### config.mk
export PLATFORM = ihp-sg13g2
export DESIGN_NAME = dr_elastic_buffer
export DESIGN_NICKNAME = d
export VERILOG_FILES = /design/src/rtl/dr_elastic_buffer.sv
export SDC_FILE = /design/constraint.sdc
export NUM_CORES = 1
export LEC_CHECK = 0
export BUFFER_PORTS_ARGS = -buffer_cell sg13g2_buf_2
export CAP_MARGIN = 20
export CORE_MARGIN = 22
export CORE_UTILIZATION = 55
export CTS_BUF_LIST = sg13g2_buf_8
export DETAILED_ROUTE_END_ITERATION = 8
export HOLD_SLACK_MARGIN = 0.03
export PLACE_DENSITY = 0.83
export SLEW_MARGIN = 20
export SYNTH_ARGS = -nofsm -noshare
export SYNTH_HDL_FRONTEND = slang
export SYNTH_SLANG_ARGS = --single-unit
### constraint.sdc
create_clock -name clock -period 1.3 [get_ports clock]
set_clock_uncertainty 0.2 [all_clocks]
set_input_delay 0.13 -clock clock [delete_from_list [all_inputs] [get_ports clock]]
set_output_delay 0.13 -clock clock [all_outputs]
set_load 0.01 [all_outputs]
### src/rtl/dr_elastic_buffer.sv
// Elastic buffer between USB2 word recovery and the decoder: pre-fill, FWFT drain, sticky over/underflow.
// Optional watermark outputs are enabled by defining DR_WATERMARK_EN.
module dr_elastic_buffer #(
    parameter int unsigned WIDTH        = 1,
    parameter int unsigned DEPTH        = 16,
    parameter int unsigned START_LEVEL  = 8
`ifdef DR_WATERMARK_EN
    ,
    parameter int unsigned ALMOST_FULL  = DEPTH - 2,
    parameter int unsigned ALMOST_EMPTY = 2
`endif
) (
    input  logic                     clock,
    input  logic                     reset,
    input  logic [WIDTH-1:0]         in_data,
    input  logic                     in_valid,
    input  logic                     flush,
    output logic [WIDTH-1:0]         out_data,
    output logic                     out_valid,
    input  logic                     out_ready,
    output logic [$clog2(DEPTH):0]   level,
    output logic                     running,
    output logic                     overflow,
    output logic                     underflow
`ifdef DR_WATERMARK_EN
    ,
    output logic                     almost_full,
    output logic                     almost_empty
`endif
);

    localparam int unsigned AW        = $clog2(DEPTH);
    localparam logic [AW:0] START_LVL = (AW+1)'(START_LEVEL);
    localparam logic [AW:0] PTR_ONE   = (AW+1)'(1);

    typedef enum logic [1:0] {ST_FILL, ST_RUN, ST_ERR} state_t;

    state_t           r_state;
    logic [AW:0]      r_wptr;
    logic [AW:0]      r_rptr;
    logic [WIDTH-1:0] r_mem [DEPTH];
    logic             r_overflow;
    logic             r_underflow;

    logic [AW:0]      w_level;
    logic             w_empty;
    logic             w_full;
    logic             w_out_valid;
    logic             w_pop;
    logic             w_push;
    logic             w_ovf;
    logic             w_udf;

    always_comb begin
        w_level     = r_wptr - r_rptr;
        w_empty     = (r_wptr == r_rptr);
        w_full      = (r_wptr[AW-1:0] == r_rptr[AW-1:0]) && (r_wptr[AW] != r_rptr[AW]);
        w_out_valid = (r_state == ST_RUN) && !w_empty;
        w_pop       = w_out_valid && out_ready;
        // A full buffer still accepts a word when the same cycle frees a slot.
        w_push      = in_valid && (r_state != ST_ERR) && (!w_full || w_pop);
        w_ovf       = in_valid && (r_state != ST_ERR) && w_full && !w_pop;
        w_udf       = (r_state == ST_RUN) && out_ready && w_empty;
    end

    always_ff @(posedge clock) begin
        if (w_push && !flush) begin
            r_mem[r_wptr[AW-1:0]] <= in_data;
        end
    end

    always_ff @(posedge clock or negedge reset) begin
        if (!reset) begin
            r_state     <= ST_FILL;
            r_wptr      <= '0;
            r_rptr      <= '0;
            r_overflow  <= 1'b0;
            r_underflow <= 1'b0;
        end else if (flush) begin
            r_state     <= ST_FILL;
            r_wptr      <= '0;
            r_rptr      <= '0;
            r_overflow  <= 1'b0;
            r_underflow <= 1'b0;
        end else begin
            if (w_push) begin
                r_wptr <= r_wptr + PTR_ONE;
            end
            if (w_pop) begin
                r_rptr <= r_rptr + PTR_ONE;
            end
            if (w_ovf) begin
                r_overflow <= 1'b1;
            end
            if (w_udf) begin
                r_underflow <= 1'b1;
            end
            case (r_state)
                ST_FILL: begin
                    if (w_ovf) begin
                        r_state <= ST_ERR;
                    end else if (w_level >= START_LVL) begin
                        r_state <= ST_RUN;
                    end
                end
                ST_RUN: begin
                    if (w_ovf || w_udf) begin
                        r_state <= ST_ERR;
                    end
                end
                default: r_state <= ST_ERR;
            endcase
        end
    end

    // Data is forced to zero while not valid so reset leaves a clean output.
    assign out_data  = w_out_valid ? r_mem[r_rptr[AW-1:0]] : '0;
    assign out_valid = w_out_valid;
    assign level     = w_level;
    assign running   = (r_state == ST_RUN);
    assign overflow  = r_overflow;
    assign underflow = r_underflow;

`ifdef DR_WATERMARK_EN
    assign almost_full  = (w_level >= (AW+1)'(ALMOST_FULL));
    assign almost_empty = (w_level <= (AW+1)'(ALMOST_EMPTY));
`endif

endmodule

* Yosys cells after proc, flatten, opt, wreduce, memory -nomap -nowiden
Memories as Yosys holds them, arrays and structs flattened.
Cells that the tools add are included.
** Word-level totals
- Bits in registers :: 14
- Bits of input ports :: 6
- Output and inout port bits :: 10
- Bits in writable memories :: 16
- Logic and storage cells :: 55
- Memories :: 1
** Cells by class
- Eq/ne operators :: 7
- $lt $le $gt $ge :: 1
- Mux-type cells :: 16
- Add/sub/neg operators :: 3
- Reduce and logical (&&, ||, !) cells :: 22
** Memories
- r_mem :: depth 16, width 1, rd ports 1, clocked after memory_dff 0, wr ports 1, line 41 : logic [WIDTH-1:0] r_mem [DEPTH];
** Operator list (count)
- 2-to-1 mux 5 bit :: 4
- adder 5 x 1 -> 5 bit (second input constant) :: 2
- logical AND 1 bit :: 10
- 2-to-1 mux 2 bit :: 4
- nonzero test 2 bit :: 4
- 2-to-1 mux 1 bit :: 7
- == test 5 bit :: 1
- greater-or-equal comparator 5 x 4 -> 1 bit (second input constant) :: 1
- subtractor 5 bit :: 1
- == test 4 bit :: 1
- logical NOT 1 bit :: 4
- inequality test 4 bit (second input constant) :: 1
- case mux 2 bit (2 select lines) :: 1
- inequality test 3 x 2 -> 1 bit (second input constant) :: 1
- == test 2 x 1 -> 1 bit (second input constant) :: 1
- logical NOT 2 bit :: 1
- logical OR 1 bit :: 2
- inequality test 2 bit (second input constant) :: 1
- AND reduction 2 bit :: 1
- inequality test 1 bit :: 1

* Logic depth before layout (Yosys ltp)
Gate-level depths: netlist of the first run.
- Depth in word-level cells :: 10
- Gate-level depth with buffers :: 7
- Mapped depth without buffers :: 5

* Least setup slack after synthesis of the first run
OpenSTA, ideal clock, no wires.
- Kind :: register -> register
- From :: reg r_rptr[4]
- To :: mem r_mem[8]
- Stages on the path, launching flop included :: 7
- Library setup time :: 122 ps
- Path buffers :: 1
- Arrival :: 1051 ps
- Period minus slack after synthesis :: 1374 ps
- Setup slack :: -74 ps
- Required time :: 978 ps
- Path through :: dfrbpq_1 > xor2_1 > and2_2 > and2_1 > buf_8 > nor4_1 > mux2_1
** On the way
- Longest elaborated chain between the ends :: 9
- Elaborated cells on any way between the ends :: 12
** Ends and longest elaborated chain
- start: declaration :: line 40 : logic [AW:0] r_rptr;
- start signal: assignment :: line 90 : r_rptr <= r_rptr + PTR_ONE;
- == test 5 bit :: line 56 : w_empty = (r_wptr == r_rptr);
- logical NOT 1 bit :: line 58 : w_out_valid = (r_state == ST_RUN) && !w_empty;
- logical AND 1 bit :: line 58
- logical AND 1 bit :: line 59 : w_pop = w_out_valid && out_ready;
- logical OR 1 bit * :: line 61 : w_push = in_valid && (r_state != ST_ERR) && (!w_full || w_pop);
- logical AND 1 bit * :: line 61
- logical AND 1 bit * :: line 67 : if (w_push && !flush) begin
- 2-to-1 mux 1 bit * :: line 67
- 2-to-1 mux 1 bit (implied by the code) * :: line 68 : r_mem[r_wptr[AW-1:0]] <= in_data;
- end: declaration :: line 41
Every way passes the cells marked *; elsewhere a longest branch is shown, timed or not.

* Final worst setup path of the first run
- From :: reg r_rptr[2]
- To :: reg r_rptr[3]
** On the way
- Longest elaborated chain between the ends :: 5
- Elaborated cells on any way between the ends :: 8
** Ends and longest elaborated chain
- parallel branches: the longest is 5 deep, another holds adder 5 x 1 -> 5 bit
Several ways; the timed one is not identified. The select of a mux whose other input is x is not followed.
A chain may end at the register's enable or synchronous reset.

==> key figures, run 1 <==
Yosys
  – Sequential cell area fraction in the yosys report: 0.419
  – Post-synthesis cell type count: 36
  – Post-Syn Area: 3500 um^2
  – Post-synth top flop: dfrbpq_1
  – YS warnings: 1
  – Instance count of the mapped netlist: 196
  – Cell with the most instances after synthesis: dfrbpq_1
  – Mean Syn Cell Area: 17.9 um^2
  – Top cells by area, synth: dfrbpq_1 (42%), mux2_1 (10%), mux4_1 (5.4%), nor2_1 (4.4%), buf_8 (4.0%)
  – Most frequent cells after synthesis: dfrbpq_1 (30), nor2_1 (21), mux2_1 (20), nand3_1 (11)
  – Synth area leader: dfrbpq_1
  – Seq cells post-synth: 30
  – Post-synth top area share: 0.419

STA
  – Slew @ Worst Pin: 0.232 ns
  – Final setup violation count: 33
  – Final worst slack: -0.289 ns
  – Slew Viols, Final: 0
  – Max-fanout violation count: 0
  – Total negative slack: -2.99 ns
  – Final Hold Vio Count: 0
  – RSZ-0062 raised after global routing: true
  – Max_slew headroom: 0.907
  – Final period util: 1.22
  – Tmin final: 1.59 ns
  – Hold WS: 0.0639 ns
  – Peak Freq: 629 MHz

Setup path
  – CP max-delay cell: dfrbpq_2
  – Critical path launch point: r_rptr[2]$_DFFE_PN0P_
  – Critical path arrival: 1.44 ns
  – Req. time, crit path: 1.15 ns
  – Setup crit start kind: flip-flop
  – WP buf/inv: 3
  – Largest stage delay, worst path: 0.22 ns
  – Worst setup path endpoint: r_rptr[3]$_DFFE_PN0P_
  – Crit path cell chain: xnor2_1 > buf_2 > nand4_1 > buf_2 > buf_8 > o21ai_1 > nor2_1 > mux2_1
  – R2r worst-path depth: 8
  – Critical path class: reg2reg
  – Critical Path Sink Type: flip-flop
  – WP depth: 8
  – Most frequent CP cell: buf_2
  – Setup slack, reg-to-reg: -0.29 ns
  – RR Endpoint: r_rptr[3]$_DFFE_PN0P_
  – Top delay family on crit path: buffers and inverters
  – R2R Path Start: r_rptr[2]$_DFFE_PN0P_
  – Crit-path max FO: 5

Clocking
  – Num Clock Sinks: 30
  – Clock buffer depth: 2
  – CTS tree: built
  – CTS Root Cell: buf_8
  – CTS Buf Count: 9
  – CTS H-tree depth: 3
  – Worst-Skew Late Latency: 0.17 ns
  – Worst-path clk slew: 0.02 ns

Die
  – Die Height: 124 um
  – Starting Density: 0.582
  – Io pins: 16
  – Die ar.: 15300 um^2
  – Die Wd: 124 um
  – Std-Cell Rows: 20
  – Core box area: 6020 um^2
  – Tap cells: 0

Final layout
  – Share of layout cells above drive strength 1: 0.283
  – Synth-to-layout area growth: 31.0%
  – Final Instance Area: 4590 um^2
  – Final non-filler cell total: 293
  – Util after Layout: 0.762
  – N_diodes: 0
  – Final #Nets: 299

Routing
  – Highest Signal Layer: Metal4
  – Metal2 WL: 3790 um
  – WL Metal3: 3060 um
  – WL Metal4: 779 um
  – DR pass1 iterations: 4
  – Vias post-DR: 1799
  – Via density per instance: 6.14
  – # DRC: 0
  – DRT antenna net count: 0
  – WL/cell: 26.0 um
  – Routed WL: 7630 um
  – DRT iter0 DRCs: 141

Place
  – Placed Area: 3980 um^2
  – I/O Buffers: 15
  – Gp weighted congestion: 0.478
  – DP Cell Count: 262
  – Detailed Place HPWL: 5270 um

Power
  – P per Cell Area: 503 nW/um^2
  – Leakage: 129 nW
  – Peak supply drop: 3.06 mV

GRT
  – Largest net degree at the start of global routing: 9
  – Grt total ovfl: 0
  – Vias in the first global route: 1794
  – Overall routing resource usage: 0.0684
  – Initial antenna violation count: 0
  – First-pass GRT wire length: 11800 um

Flow run
  – Max cap viols: 0

Outcome
  – Failing checks: negative setup slack
  – Outcome: finished, violations left

Hold path
  – Hold crit path type: in2reg
==> cells by family (layout without fill, tap and decap cells) <==
logic type,Yosys count,after routing,synth area share
compound gates,22,22,0.0642
xor+xnor,13,13,0.0539
buf+inv,24,106,0.0803
flops,30,30,0.419
mux,25,25,0.158
other cells,1,16,0.00207
simple gates,81,81,0.222
==> metal layers <==
metal,up-vias,global-route usage
Metal5,-,0
Metal2,791,0.179
Metal3,108,0.0998
Metal4,0,0.00548
Metal1,900,-
==> how the worst min path moves through the flow <==
stage	from	to	slack, ns	cells past startpoint
final	out_ready	r_state[1]$_DFFE_PN0P_	0.06	5
after detailed placement	underflow$_DFFE_PN0P_	underflow$_DFFE_PN0P_	0.08	2
after global placement	underflow$_DFFE_PN0P_	underflow$_DFFE_PN0P_	0.08	2
after global routing	out_ready	r_state[1]$_DFFE_PN0P_	0.07	5
after CTS	in_valid	r_wptr[0]$_DFFE_PN0P_	0.09	4
after floorplan	reset	overflow$_DFFE_PN0P_	0.03	0
==> cells in the final DEF (no fill, tap or decap), types with 5 or more instances in the layout <==
cell type,n
buf_2,31
a21oi_1,7
nand2b_1,5
nor4_2,5
mux4_1,5
xnor2_1,9
mux2_1,20
buf_1,44
dfrbpq_2,6
o21ai_1,9
inv_1,9
buf_8,18
nor3_2,6
dfrbpq_1,24
tiehi,16
nand3_1,11
nor2_1,17
==> area by class of cell <==
type                       count  area [um^2]
multi-input combinational    141         1860
tie                           16          116
fill                         229         1440
clock buffer                   9          212
inverter                       8         45.4
sequential                    30         1480
clock inverter                 2         10.9
timing repair buffer          87          860
==> worst reg2reg max path: cells and delay by family, from the launching register on <==
family                    cells  stage delay [ns]
AOI/OAI and AO/OA             1             0.20
DFF                           1             0.22
xor gates and xnor gates      1             0.12
muxes                         1             0.15
and+or+nand+nor               2             0.26
buffers and inverters         3             0.33
==> state kept, by name, summed over array words and instances (netlist names) <==
signal and flops:
r_mem 16, r_rptr 5, r_wptr 5, r_state 2, overflow 1, underflow 1
==> metrics by stage <==
stage / power (mW) / setup slack [ns]
finish: 2.31 / -0.289
CTS: 2.29 / -0.135
global route: 2.37 / -0.378
detailed placement: 1.50 / -0.0844
floorplan: 1.44 / -0.0455
global placement: 1.49 / -0.0724
==> report_power, final <==
part | switching, mW | internal (mW)
Combinational | 0.0925 | 0.111
Sequential | 0.0202 | 1.31
Clock | 0.263 | 0.511
Total | 0.376 | 1.93
==> what timing repair did <==
action / 4_1_cts / 5_1_grt
hold buffers: 2 / 0
pin swaps: 21 / 22
gates resized for setup: 33 / 13
setup endpoints to repair: 33 / 36
setup buffers: 11 / 10
hold endpoints to repair: 11 / 0
No activity file was read; power rests on OpenSTA's default activity.
==> run 2: changes to the inputs <==
==> config.mk (replaced) <==
export PLATFORM = ihp-sg13g2
export DESIGN_NAME = dr_elastic_buffer
export DESIGN_NICKNAME = d
export VERILOG_FILES = /design/src/rtl/dr_elastic_buffer.sv
export SDC_FILE = /design/constraint.sdc
export NUM_CORES = 1
export LEC_CHECK = 0
export CAP_MARGIN = 20
export CORE_MARGIN = 22
export CORE_UTILIZATION = 58
export CTS_BUF_LIST = sg13g2_buf_8
export DETAILED_ROUTE_END_ITERATION = 8
export DONT_BUFFER_PORTS = 1
export HOLD_SLACK_MARGIN = 0.03
export PLACE_DENSITY = 0.83
export REMOVE_ABC_BUFFERS = 1
export SLEW_MARGIN = 15
export SYNTH_ARGS = -nofsm -noshare
export SYNTH_HDL_FRONTEND = slang
export SYNTH_SLANG_ARGS = --single-unit
==> run 2 against run 1 <==
Compared with the run above:
- the flow finishes with violations (negative hold slack, negative setup slack)
- wire length fell by 3.9%
- sequential power barely moved
- sequential share of layout area rose by 0.93 points
- worst hold slack got worse by 0.25 ns
- count of clock-buffer cells in the layout did not move
- core utilization barely moved
- flip-flop and latch count did not move
- combinational power fell by 5%
- critical path depth rose by 1
- first-iteration DRC count rose by 12%
- global-route usage rose by 0.33 points
- critical endpoint is now r_state[0]$_DFFE_PN0P_
==> key figures, run 2 (synthesis results as in run 1) <==
Final layout
  – Commonest non-fill, non-tap cell in the layout: buf_1
  – Final Instance Area: 4450 um^2 (-3.0%)
  – Synth-to-layout area growth: 27.0%
  – Share of layout cells above drive strength 1: 0.209 (-0.0746)
  – N_diodes: 0 (unchanged)
  – Final #Nets: 284 (-5.0%)
  – Most frequent cells in the layout: buf_1 (44), dfrbpq_1 (26), mux2_1 (20)
  – Max reg flops: 16 (unchanged)

GRT
  – Initial antenna violation count: 0 (unchanged)
  – Grt total ovfl: 0 (unchanged)
  – First-pass GRT wire length: 11000 um (-6.4%)
  – Overall routing resource usage: 0.0717 (+0.00328)
  – Vias in the first global route: 1708 (-4.8%)
  – Largest net degree at the start of global routing: 26 (+17)

STA
  – Hold WS: -0.184 ns (-0.248 ns)
  – Peak Freq: 650 MHz (+3.3%)
  – Slew Viols, Final: 0 (unchanged)
  – Final worst slack: -0.238 ns (+0.0508 ns)
  – Max-fanout violation count: 0 (unchanged)
  – Max_slew headroom: 0.910 (+0.00276)
  – Total negative slack: -4.14 ns (-1.15 ns)
  – RSZ-0062 raised after global routing: true
  – Final period util: 1.18 (-0.0391)
  – Tmin final: 1.54 ns (-0.0508 ns)
  – Final setup violation count: 34 (+3.0%)
  – Slew @ Worst Pin: 0.225 ns (-0.00693 ns)
  – Final Hold Vio Count: 16 (+16)

Clocking
  – Worst-path clk slew: 0.03 ns (about the same)
  – Clock buffer depth: 2 (unchanged)
  – CTS tree: built
  – Worst-Skew Late Latency: 0.17 ns (about the same)
  – CTS H-tree depth: 3 (unchanged)
  – CTS Buf Count: 9 (unchanged)
  – Hold buffer count at CTS: 7 (+5)
  – Num Clock Sinks: 30 (unchanged)
  – CTS Root Cell: buf_8

Power
  – Sequential share of power: 0.576 (about the same)
  – P per Cell Area: 518 nW/um^2 (+2.9%)
  – Gate power share: 0.084 (-0.004)
  – Leakage: 126 nW (-2.5%)
  – Switch Pwr: 0.372 mW (-0.96%)
  – Internal power: 1.93 mW (about the same)
  – Switching portion of total power: 0.161 (-0.00124)
  – Total power draw: 2.31 mW (-0.20%)
  – Clock network power share: 0.340 (+0.005)
  – Peak supply drop: 3.74 mV (+22%)

Setup path
  – Worst setup path endpoint: r_state[0]$_DFFE_PN0P_
  – Setup slack, reg-to-reg: -0.24 ns (+0.05 ns)
  – Critical path class: reg2reg
  – Critical path arrival: 1.37 ns (-0.07 ns)
  – R2r worst-path depth: 9 (+1)
  – Setup crit start kind: flip-flop
  – Critical Path Sink Type: flip-flop
  – Crit-path max FO: 3 (-2)
  – Critical path launch point: r_wptr[0]$_DFFE_PN0P_
  – Req. time, crit path: 1.13 ns (-0.02 ns)
  – RR Endpoint: r_state[0]$_DFFE_PN0P_
  – R2R Path Start: r_wptr[0]$_DFFE_PN0P_

Flow run
  – Max cap viols: 0 (unchanged)

Die
  – Std-Cell Rows: 20 (unchanged)
  – Die Height: 122 um (-1.7%)
  – Core box area: 5840 um^2 (-3.0%)
  – Io pins: 16 (unchanged)
  – Die Wd: 122 um (-1.7%)
  – Tap cells: 0 (unchanged)
  – Die ar.: 14800 um^2 (-3.4%)
  – Starting Density: 0.600 (+0.0181)

Routing
  – Metal2 WL: 3940 um (+3.8%)
  – WL/cell: 26.4 um (+1.3%)
  – Via density per instance: 6.26 (+1.9%)
  – DR pass1 iterations: 4 (unchanged)
  – Vias post-DR: 1740 (-3.3%)
  – DRT iter0 DRCs: 158 (+12%)
  – # DRC: 0 (unchanged)
  – DRT antenna net count: 0 (unchanged)
  – Routed WL: 7330 um (-3.9%)
  – WL Metal3: 2870 um (-6.1%)
  – WL Metal4: 522 um (-33%)

Outcome
  – Outcome: finished, violations left
  – Failing checks: negative hold slack, negative setup slack

Place
  – Gp weighted congestion: 0.453 (-5.2%)
  – I/O Buffers: 0 (-15)
  – Placed Area: 3730 um^2 (-6.2%)
  – Detailed Place HPWL: 4760 um (-9.8%)

Hold path
  – Hold crit path type: in2reg
  – Hold path cells: 1 (-4)
## run 2: cell count changes in the layout (fill, tap and decap cells not counted), sizes merged
cell,before,now
dlygate4sd3,2,7
buf,94,74
## run 2: critical path, stage by stage (launching register included)
cell,delay (ns)
dfrbpq_2,0.20
xnor2_1,0.14
buf_1,0.12
nand4_1,0.16
buf_2,0.15
buf_8,0.09
buf_1,0.07
nor3_2,0.12
or4_1,0.11
a221oi_1,0.04
## run 2: per-stage QoR
step | worst slack (ns) | util | cells
3_5_place_dp | -0.0510 | 0.639 | 242
4_1_cts | -0.112 | 0.742 | 269
6_report | -0.238 | 0.761 | 278
2_1_floorplan | -0.150 | - | 195
5_1_grt | -0.342 | 0.761 | 278
3_3_place_gp | -0.0268 | 0.639 | 242
## run 2: power by group through the flow
stage               Combinational [mW]  Clock (mW)  Sequential, mW
floorplan                       0.0902           0            1.33
global placement                 0.119           0            1.34
detailed placement               0.122           0            1.34
CTS                              0.164       0.786            1.33
global route                     0.207       0.819            1.33
finish                           0.194       0.783            1.33
## run 2: final cells by class
type / instances / area (um^2)
Tie cell: 16 / 116
Inverter: 8 / 45.4
Clock buffer: 9 / 212
Timing Repair Buffer: 72 / 740
Fill cell: 222 / 1390
Sequential cell: 30 / 1480
Multi-Input combinational cell: 141 / 1850
Clock inverter: 2 / 10.9
## run 2: timing repair
| item | in CTS | in global routing |
|---|---|---|
| setup endpoints to repair | 26 | 34 |
| endpoints found under the hold margin | 44 | 16 |
| setup buffers | 9 | 5 |
| resized for setup | 35 | 9 |
| pin swaps | 23 | 11 |
## run 2: how the worst min path moves through the flow
stage,slack [ns],from,to
after floorplan,-0.02,flush,r_rptr[0]$_DFFE_PN0P_
after global placement,-0.005,flush,r_state[1]$_DFFE_PN0P_
after detailed placement,-0.0003,flush,r_state[1]$_DFFE_PN0P_
after CTS,-0.18,flush,r_rptr[0]$_DFFE_PN0P_
after global routing,-0.18,flush,overflow$_DFFE_PN0P_
final,-0.18,flush,overflow$_DFFE_PN0P_
## run 2: metal layers
layer   global-route usage  vias up  part of all wire
Metal1                   -      865                 -
Metal2               0.196      804              0.54
Metal3               0.103       69              0.39
Metal4                   0        2             0.071
Metal5                   0        -           0.00041
